`config.mk`:
```
export PLATFORM = ihp-sg13g2
export DESIGN_NAME = fetch_unit
export DESIGN_NICKNAME = d
export VERILOG_FILES = /design/src/rtl/fetch_unit_pkg.sv /design/src/rtl/fetch_unit.sv
export SDC_FILE = /design/constraint.sdc
export NUM_CORES = 1
export LEC_CHECK = 0
export ABC_AREA = 1
export CORE_MARGIN = 20
export CORE_UTILIZATION = 50
export CTS_CLUSTER_DIAMETER = 60
export CTS_CLUSTER_SIZE = 7
export DETAILED_ROUTE_END_ITERATION = 10
export DONT_BUFFER_PORTS = 1
export PLACE_DENSITY_LB_ADDON = 0.08
export SLEW_MARGIN = 20
export SYNTH_ARGS = -nofsm -noshare
export SYNTH_HDL_FRONTEND = slang
export SYNTH_SLANG_ARGS = --single-unit
export TNS_END_PERCENT = 1
```
`constraint.sdc`:
```
create_clock -name clk -period 2.85 [get_ports clk]
set_clock_uncertainty 0.05 [all_clocks]
set_input_delay 0.1425 -clock clk [delete_from_list [all_inputs] [get_ports clk]]
set_output_delay 0.1425 -clock clk [all_outputs]
set_load 0.05 [all_outputs]
```
`src/rtl/fetch_unit_pkg.sv`:
```
// Shared definitions for the fetch stage and its consumers (instruction FIFO, decode).
//   DefaultXlen    : default PC / instruction width
//   DefaultResetPc : default first fetch address after reset
//   fetch_pkt_t    : packet pushed into the instruction FIFO, {pc, instr}
//   fetch_state_e  : fetch FSM states
package fetch_unit_pkg;

  localparam int unsigned DefaultXlen = 32;
  localparam logic [DefaultXlen-1:0] DefaultResetPc = 32'h0000_0000;

  typedef struct packed {
    logic [DefaultXlen-1:0] pc;
    logic [DefaultXlen-1:0] instr;
  } fetch_pkt_t;

  typedef enum logic {
    StIdle,
    StRun
  } fetch_state_e;

endpackage

```
`src/rtl/fetch_unit.sv`:
```
// Instruction fetch unit: issues sequential instruction-memory reads, pairs each returned word
// with its PC and pushes {pc, instr} into a downstream FIFO. A one-entry hold register absorbs
// the single in-flight packet when the FIFO is full; redirects flush everything outstanding.
//   clk, rst_n        : clock, asynchronous active-low reset
//   fetch_en          : permits new memory requests
//   redirect_valid/pc : one-cycle flush and restart at redirect_pc (low two bits ignored)
//   imem_req/addr     : memory read request (combinational), address = fetch PC
//   imem_rdata        : read data, returned one cycle after an accepted request
//   fifo_full         : downstream FIFO full
//   fifo_write_en     : FIFO push strobe (combinational)
//   fifo_write_data   : {pc, instr}
//   instr_count       : packets pushed since reset, wrapping
module fetch_unit
  import fetch_unit_pkg::*;
#(
  parameter int unsigned     XLEN     = DefaultXlen,
  parameter logic [XLEN-1:0] RESET_PC = XLEN'(DefaultResetPc)
) (
  input  logic              clk,
  input  logic              rst_n,
  input  logic              fetch_en,
  input  logic              redirect_valid,
  input  logic [XLEN-1:0]   redirect_pc,
  output logic              imem_req,
  output logic [XLEN-1:0]   imem_addr,
  input  logic [XLEN-1:0]   imem_rdata,
  input  logic              fifo_full,
  output logic              fifo_write_en,
  output logic [2*XLEN-1:0] fifo_write_data,
  output logic [31:0]       instr_count
);

  fetch_state_e    state_q, state_d;
  logic [XLEN-1:0] fetch_pc_q, fetch_pc_d;
  logic            inflight_valid_q, inflight_valid_d;
  logic [XLEN-1:0] inflight_pc_q, inflight_pc_d;
  logic            hold_valid_q, hold_valid_d;
  logic [XLEN-1:0] hold_pc_q, hold_pc_d;
  logic [XLEN-1:0] hold_instr_q, hold_instr_d;
  logic [31:0]     instr_count_q, instr_count_d;

  always_comb begin
    state_d = state_q;
    unique case (state_q)
      StIdle:  if (fetch_en) state_d = StRun;
      StRun:   if (!fetch_en) state_d = StIdle;
      default: state_d = StIdle;
    endcase
  end

  always_comb begin
    // A new request is only issued when the hold register is empty and the FIFO has room, so
    // at most one packet is ever outstanding and a single hold entry is enough.
    imem_req      = (state_q == StRun) && fetch_en && !redirect_valid && !hold_valid_q &&
                    !fifo_full;
    imem_addr     = fetch_pc_q;
    fifo_write_en = (hold_valid_q || inflight_valid_q) && !fifo_full && !redirect_valid;
    fifo_write_data = hold_valid_q ? {hold_pc_q, hold_instr_q} : {inflight_pc_q, imem_rdata};
    instr_count   = instr_count_q;

    fetch_pc_d = fetch_pc_q;
    if (redirect_valid) begin
      fetch_pc_d = {redirect_pc[XLEN-1:2], 2'b00};
    end else if (imem_req) begin
      fetch_pc_d = fetch_pc_q + XLEN'(4);
    end

    // Read data is only valid for one cycle, so the in-flight slot always empties after a cycle.
    inflight_valid_d = imem_req;
    inflight_pc_d    = imem_req ? fetch_pc_q : inflight_pc_q;

    hold_valid_d = hold_valid_q;
    hold_pc_d    = hold_pc_q;
    hold_instr_d = hold_instr_q;
    if (redirect_valid) begin
      hold_valid_d = 1'b0;
    end else if (inflight_valid_q && fifo_full) begin
      hold_valid_d = 1'b1;
      hold_pc_d    = inflight_pc_q;
      hold_instr_d = imem_rdata;
    end else if (hold_valid_q && fifo_write_en) begin
      hold_valid_d = 1'b0;
    end

    instr_count_d = instr_count_q + 32'(fifo_write_en);
  end

  always_ff @(posedge clk or negedge rst_n) begin
    if (!rst_n) begin
      state_q          <= StIdle;
      fetch_pc_q       <= RESET_PC;
      inflight_valid_q <= 1'b0;
      inflight_pc_q    <= '0;
      hold_valid_q     <= 1'b0;
      hold_pc_q        <= '0;
      hold_instr_q     <= '0;
      instr_count_q    <= '0;
    end else begin
      state_q          <= state_d;
      fetch_pc_q       <= fetch_pc_d;
      inflight_valid_q <= inflight_valid_d;
      inflight_pc_q    <= inflight_pc_d;
      hold_valid_q     <= hold_valid_d;
      hold_pc_q        <= hold_pc_d;
      hold_instr_q     <= hold_instr_d;
      instr_count_q    <= instr_count_d;
    end
  end

endmodule

```
==> out/qor.txt, run 1 <==
Status: finished, violations left
Failing checks: hold timing, fanout limit
Num ports: 199
Routed Antenna Nets: 0
DR WL/cell: 27.5 um
Via Count: 6,374
Pre-Repair DR Iteration Count: 4
Fin util: 65.7%
Metal3 WL: 13.1 mm
N_diodes: 0
Worst Path Max Fanout: 33
CTS root buf: buf_8
Cell Area, Synth: 13,500 sq um
Top cells by area, synth: dfrbpq_1 (57%), o21ai_1 (12%), nand2_1 (10%), inv_1 (4.4%), xnor2_1 (3.1%)
First-pass GRT wire length: 42.8 mm
Die width: 204 um
Pin count of the biggest net entering global routing: 85
Multi-input gate area: 4780 sq um
CP Cell Sequence: dlygate4sd3_1 > nor2_1 > nand3_1 > nor2b_2 > nand2_1 > nor2b_2 > nand3_1 > nor2b_2 > nand2_1 > nor2b_2 > nand4_1 > buf_2 > nor3_2 > nand4_1 > buf_2 > nor3_2 > nand4_1 > buf_4 > nor3_2 > nand3_1 > nand2_1 > nand2_1
P&R area growth vs syn: 26.8%
GRT Total Usage: 8.86%
Synth area leader: dfrbpq_1
Critical Path Source Type: input port
# fillers: 1,253
CTS tree: done
Initial antenna violation count: 0
Core area: 26,000 sq um
Max incr delay on CP: 0.39 ns
Main flop type after synthesis: dfrbpq_1
Share of cells above drive strength 1: 6.89%
Post-synth top area share: 57.1%
Synthesized area per cell: 16.0 sq um
Final Setup Violations: 0
Worst-Margin Slew: 0.679 ns
Cell count after synthesis: 842
Longest Clk Path Bufs: 3
Htree depth: 5
Largest family of logic cells by synthesized area: simple AND/OR/NAND/NOR gates
Tap cells: 0
DP HPWL: 20.2 mm
Grt ovf: 0
Via-to-Cell Ratio: 6.01
Routability Congestion: 0.580
Site Rows: 42
Sequential area share after synthesis: 57.1%
Sink Count: 157
Slowest-stage cell, CP: dlygate4sd3_1
Power Density: 391 nW/um^2
Hold WS: -0.0708 ns
Slew Limit Fails: 0
XOR/XNOR Fraction of Synth Area: 3.99%
Slew headroom: 72.9%
1st-iter DRT viols: 244
Number of global-route vias before repair: 6,261
Yosys reg bits: 157
Worst setup EP type: flip-flop
Post-synth cell types: 26
Required @ worst endpoint: 3.05 ns
Final min period: 2.73 ns
Mux contribution to synthesized area: 0%
WP data arrival: 2.93 ns
DR WL Metal4: 570 um
Min-delay worst type: in2reg
Port Buf Inserts: 0
WL Metal2: 15.5 mm
WS Path Type: in2reg
Max-fanout violation count: 1
Layout Nets: 1,128
RSZ-0062 raised after global routing: true
Area fraction in compound gates after synthesis: 15.0%
Die area: 41,700 sq um
Final critical-path share of the clock period: 95.8%
Peak supply drop: 7430 uV
Total power: 0.00667 W
Seq. cell area: 7690 sq um
Fmax: 0.366 GHz
Ys Warns: 1
# DRC: 0
Max cap viols: 0
Pleak: 685 nW
Initial cell density of the core: 51.8%
Worst-path clk slew: 0.03 ns
Height of the die: 204 um
DRT Wirelength: 29.2 mm
Num CTS Buffers: 49
Simple-Gate Fraction of Synth Area: 16.4%
Skew-Pair Late Insertion Delay: 0.37 ns
Final Hold Fails: 3
flip-flops by register name, summed over array words and instances, names as in the netlist:
signal            cells
hold_instr_q         32
hold_pc_q            30
hold_valid_q          1
imem_addr            30
inflight_pc_q        30
inflight_valid_q      1
instr_count          32
state_q               1
power by group:
group          total [W]  switching [W]  internal (W)
sequential       0.00352       0.000164       0.00336
clock            0.00238       0.000718       0.00167
combinational   0.000762       0.000520      0.000242
total            0.00667        0.00140       0.00527
worst max-delay path, delay by kind of cell:
| kind | cells | cell delay [ns] |
|---|---|---|
| buffers and inverters | 4 | 0.76 |
| and+or+nand+nor | 18 | 2.00 |
kinds of logic after synthesis:
family | count (synthesis)
compound gates | 217
xor+xnor | 37
buf+inv | 158
flops | 157
other cells | 1
simple gates | 272
through the flow:
step | area (sq um) | setup slack (ns) | TNS (ns) | cells
2_1_floorplan | 13500 | 0.213 | 0 | 845
3_3_place_gp | 13600 | 0.119 | 0 | 869
3_5_place_dp | 13600 | -0.00949 | -0.00949 | 869
4_1_cts | 16800 | 0.0155 | 0 | 1021
5_1_grt | 17100 | -0.0989 | -0.383 | 1060
6_report | 17100 | 0.120 | 0 | 1060
cell type report:
| cell class | count | share of cell area [%] |
|---|---|---|
| flip-flops and latches | 157 | 45.1 |
| multi-input cells | 526 | 28.0 |
| repair buffers | 212 | 14.4 |
| clock buffers | 49 | 8.81 |
| inverters | 109 | 3.49 |
| tie cells | 4 | 0.170 |
| clock inverters | 3 | 0.0957 |
cell usage after synthesis (2+ instances only):
library cell / n
a21oi_1: 13
a22oi_1: 27
and3_1: 2
buf_1: 44
buf_4: 4
dfrbpq_1: 157
inv_1: 108
nand2_1: 191
nand2_2: 2
nand2b_1: 5
nand3_1: 24
nand4_1: 9
nor2_1: 15
nor2b_1: 6
nor2b_2: 4
nor3_1: 2
nor3_2: 10
o21ai_1: 176
xnor2_1: 29
xor2_1: 8
layer usage:
layer | track usage, % | part of all wire [%]
Metal2 | 22.3 | 53
Metal3 | 14.0 | 45
Metal4 | 0 | 2.0
Metal5 | 0 | 0
final timing paths:
path	slack [ns]	end	from	depth (start not counted)
hold reg to reg	0.24	inflight_pc_q[28]	inflight_pc_q[28]	2
setup reg to reg	0.14	instr_count[31]	inflight_valid_q	22
hold / removal	-0.07	imem_addr[24]	redirect_valid	2
setup / recovery	0.12	instr_count[31]	redirect_valid	22
max in group asynchronous	1.58	imem_addr[4]	rst_n	5
min in group asynchronous	0.38	imem_addr[22]	rst_n	2
layout by cell type, fill, tap and decap left out:
cell type      count
nand2_1          191
nor4_2             1
inv_1            111
buf_8             33
and2_1             1
nor2b_1            6
and3_1             2
inv_2              1
dlygate4sd3_1     99
nand3_1           24
nor2b_2            4
nand4_1            9
nor2_1            15
xnor2_1           29
buf_4              1
buf_1            107
a21oi_1           13
dfrbpq_1         157
buf_2              5
xor2_1             8
a22oi_1           27
nand2_2            2
nor3_2            10
tielo              4
nand2b_1           5
nor3_1             2
buf_16            16
o21ai_1          176
a21o_1             1
timing repair:
action | in CTS | in global routing
hold buffers | 99 | 0
gates resized for setup | 1 | 0
setup endpoints to repair | 4 | 12
endpoints found under the hold margin | 151 | 0
pin swaps | 0 | 3
setup buffers | 1 | 12
gates cloned | 0 | 0
(Power assumes the default switching activity.)
==> run 2: changes to the inputs <==
--- a/config.mk
+++ b/config.mk
@@ -13,7 +13,7 @@
 export DETAILED_ROUTE_END_ITERATION = 10
 export DONT_BUFFER_PORTS = 1
 export PLACE_DENSITY_LB_ADDON = 0.08
-export SLEW_MARGIN = 20
+export SLEW_MARGIN = 10
 export SYNTH_ARGS = -nofsm -noshare
 export SYNTH_HDL_FRONTEND = slang
 export SYNTH_SLANG_ARGS = --single-unit
==> constraint.sdc (replaced) <==
create_clock -name clk -period 2.85 [get_ports clk]
set_clock_uncertainty 0.05 [all_clocks]
set_input_delay 0.285 -clock clk [delete_from_list [all_inputs] [get_ports clk]]
set_output_delay 0.285 -clock clk [all_outputs]
set_load 0.05 [all_outputs]
==> run 2 against run 1 <==
The flow still finishes with violations (hold timing, fanout limit). Hold slack gained 0.057 ns. Cell count down 8.0%. Final area decreased by 6.8%. Global-route usage decreased by 0.32 points. Register-to-register slack improved by 0.03 ns. Non-clock buffer count shrank 85. Sequential cell count unchanged. Clock power hardly changed. Setup slack better by 0.050 ns. Via count is 5.0% lower. Critical path depth is 3 lower. Critical path type is now reg2reg. Largest cell class unchanged.
==> out/qor.txt, run 2 (synthesized netlist as in run 1, its figures left out) <==
# DRC: 0 (unchanged)
Number of global-route vias before repair: 6,025 (was 6,261)
Via Count: 6,057 (was 6,374)
Site Rows: 42 (unchanged)
First-pass GRT wire length: 40.9 mm (was 42.8 mm)
Final min period: 2.68 ns (was 2.73 ns)
Max-fanout violation count: 1 (unchanged)
Die area: 41,700 sq um (unchanged)
Failing checks: hold timing, fanout limit (unchanged)
# fillers: 1,329 (was 1,253)
Critical Path Source Type: flip-flop (was input port)
Sink Count: 157 (unchanged)
Num ports: 199 (unchanged)
Worst Path Max Fanout: 4 (was 33)
Hold WS: -0.0142 ns (was -0.0708 ns)
Final Hold Fails: 5 (was 3)
GRT Total Usage: 8.54% (was 8.86%)
Multi-input gate area: 4790 sq um (was 4780 sq um)
Htree depth: 5 (unchanged)
Initial antenna violation count: 0 (unchanged)
Min-delay worst type: in2async (was in2reg)
Share of cells above drive strength 1: 7.69% (was 6.89%)
Fmax: 0.373 GHz (was 0.366 GHz)
Final WS setup: 0.171 ns (was 0.120 ns)
Pin count of the biggest net entering global routing: 158 (was 85)
Required @ worst endpoint: 3.05 ns (about the same)
CTS root buf: buf_8 (unchanged)
Pre-Repair DR Iteration Count: 4 (unchanged)
Final Setup Violations: 0 (unchanged)
WP data arrival: 2.88 ns (was 2.93 ns)
1st-iter DRT viols: 205 (was 244)
Initial cell density of the core: 51.8% (unchanged)
WL Metal2: 14.4 mm (was 15.5 mm)
Peak supply drop: 17,800 uV (was 7430 uV)
Grt ovf: 0 (unchanged)
Routability Congestion: 0.582 (was 0.580)
RSZ-0062 raised after global routing: true (unchanged)
DRT Wirelength: 27.6 mm (was 29.2 mm)
P&R area growth vs syn: 18.1% (was 26.8%)
WS Path Type: reg2reg (was in2reg)
DR top layer: Metal4 (unchanged)
Post-route cell area: 15,900 sq um (was 17,100 sq um)
DR WL/cell: 28.3 um (was 27.5 um)
Via-to-Cell Ratio: 6.21 (was 6.01)
Pleak: 736 nW (was 685 nW)
Metal3 WL: 12.9 mm (was 13.1 mm)
Status: finished, violations left (unchanged)
Longest Clk Path Bufs: 3 (unchanged)
Die width: 204 um (unchanged)
Seq. cell area: 7690 sq um (about the same)
Cell count after placement: 865 (was 869)
Placement Setup Slack: -0.151 ns (was -0.00949 ns)
Height of the die: 204 um (unchanged)
DP HPWL: 20.1 mm (was 20.2 mm)
Worst-path clk slew: 0.03 ns (about the same)
Num CTS Buffers: 49 (unchanged)
Area post-placement: 13,600 sq um (about the same)
Slew headroom: 74.7% (was 72.9%)
Worst-Margin Slew: 0.634 ns (was 0.679 ns)
Final critical-path share of the clock period: 94.0% (was 95.8%)
Routed Antenna Nets: 0 (unchanged)
DR WL Metal4: 308 um (was 570 um)
Most common cell after layout, fill and taps aside: nand2_1 (unchanged)
Fin util: 61.2% (was 65.7%)
Core area: 26,000 sq um (unchanged)
Power Density: 412 nW/um^2 (was 391 nW/um^2)
Max cap viols: 0 (unchanged)
Most frequent cells in the layout: nand2_1 (189), o21ai_1 (176), dfrbpq_1 (156) (was nand2_1 (191), o21ai_1 (176), dfrbpq_1 (157))
N_diodes: 0 (unchanged)
Final non-filler cell total: 975 (was 1,060)
Slew Limit Fails: 0 (unchanged)
Tap cells: 0 (unchanged)
CTS tree: done (unchanged)
Layout Nets: 1,043 (was 1,128)
Worst setup EP type: flip-flop (unchanged)
Port Buf Inserts: 0 (unchanged)
Skew-Pair Late Insertion Delay: 0.37 ns (about the same)
## run 2: cell type report
class / count / share of cell area, %
flip-flops and latches: 157 / 48.4
multi-input cells: 526 / 30.1
clock buffers: 49 / 9.46
repair buffers: 127 / 8.05
inverters: 109 / 3.74
tie cells: 4 / 0.183
clock inverters: 3 / 0.103
## run 2: worst max-delay path, cell delays in order (launching register included)
cell      delay, ns
dfrbpq_1       0.19
nand2_2        0.10
nor3_2         0.15
nand4_1        0.14
buf_2          0.12
nor3_2         0.12
nand4_1        0.20
nor3_2         0.17
nand4_1        0.13
buf_2          0.12
nor3_2         0.12
nand3_1        0.12
buf_4          0.12
nor3_2         0.14
nand3_1        0.19
nor3_2         0.15
nand2_2        0.07
nand2_1        0.05
nand3_1        0.08
nand2_1        0.04
## run 2: per-layer routing
metal | GRT usage, % | up-vias
Metal1 | - | 3108
Metal2 | 20.6 | 2891
Metal3 | 14.2 | 58
Metal4 | 0 | 0
Metal5 | 0 | -
## run 2: where the power goes
| group | internal (W) | switching [W] |
|---|---|---|
| sequential | 0.00336 | 0.000161 |
| combinational | 0.000169 | 0.000474 |
| clock | 0.00167 | 0.000720 |
| total | 0.00520 | 0.00136 |
## run 2: worst paths after layout
path / from / endpoint / slack (ns) / depth (start not counted)
worst min-delay path: rst_n / instr_count[30] / -0.01 / 0
worst max register to register: imem_addr[2] / imem_addr[31] / 0.17 / 19
min in group clk: imem_rdata[5] / hold_instr_q[5] / 0.02 / 2
max in group asynchronous: rst_n / instr_count[29] / 2.28 / 1
worst max-delay path: imem_addr[2] / imem_addr[31] / 0.17 / 19
worst min register to register: inflight_pc_q[27] / inflight_pc_q[27] / 0.23 / 2
## run 2: stage by stage
stage	power, W	TNS [ns]	hold WS [ns]
after global routing	0.00677	-0.253	0.00176
after detailed placement	0.00416	-0.814	0.231
after floorplan	0.00402	0	0.218
after CTS	0.00658	-0.128	0.000121
after global placement	0.00414	0	0.228
final	0.00655	0	-0.0142
## run 2: repair_timing
action / in CTS / in global routing
endpoints found under the hold margin: 31 / 7
hold buffers: 31 / 7
cloned: 0 / 0
resized for setup: 1 / 3
pin swaps: 0 / 9
setup buffers: 1 / 19
setup endpoints to repair: 9 / 16
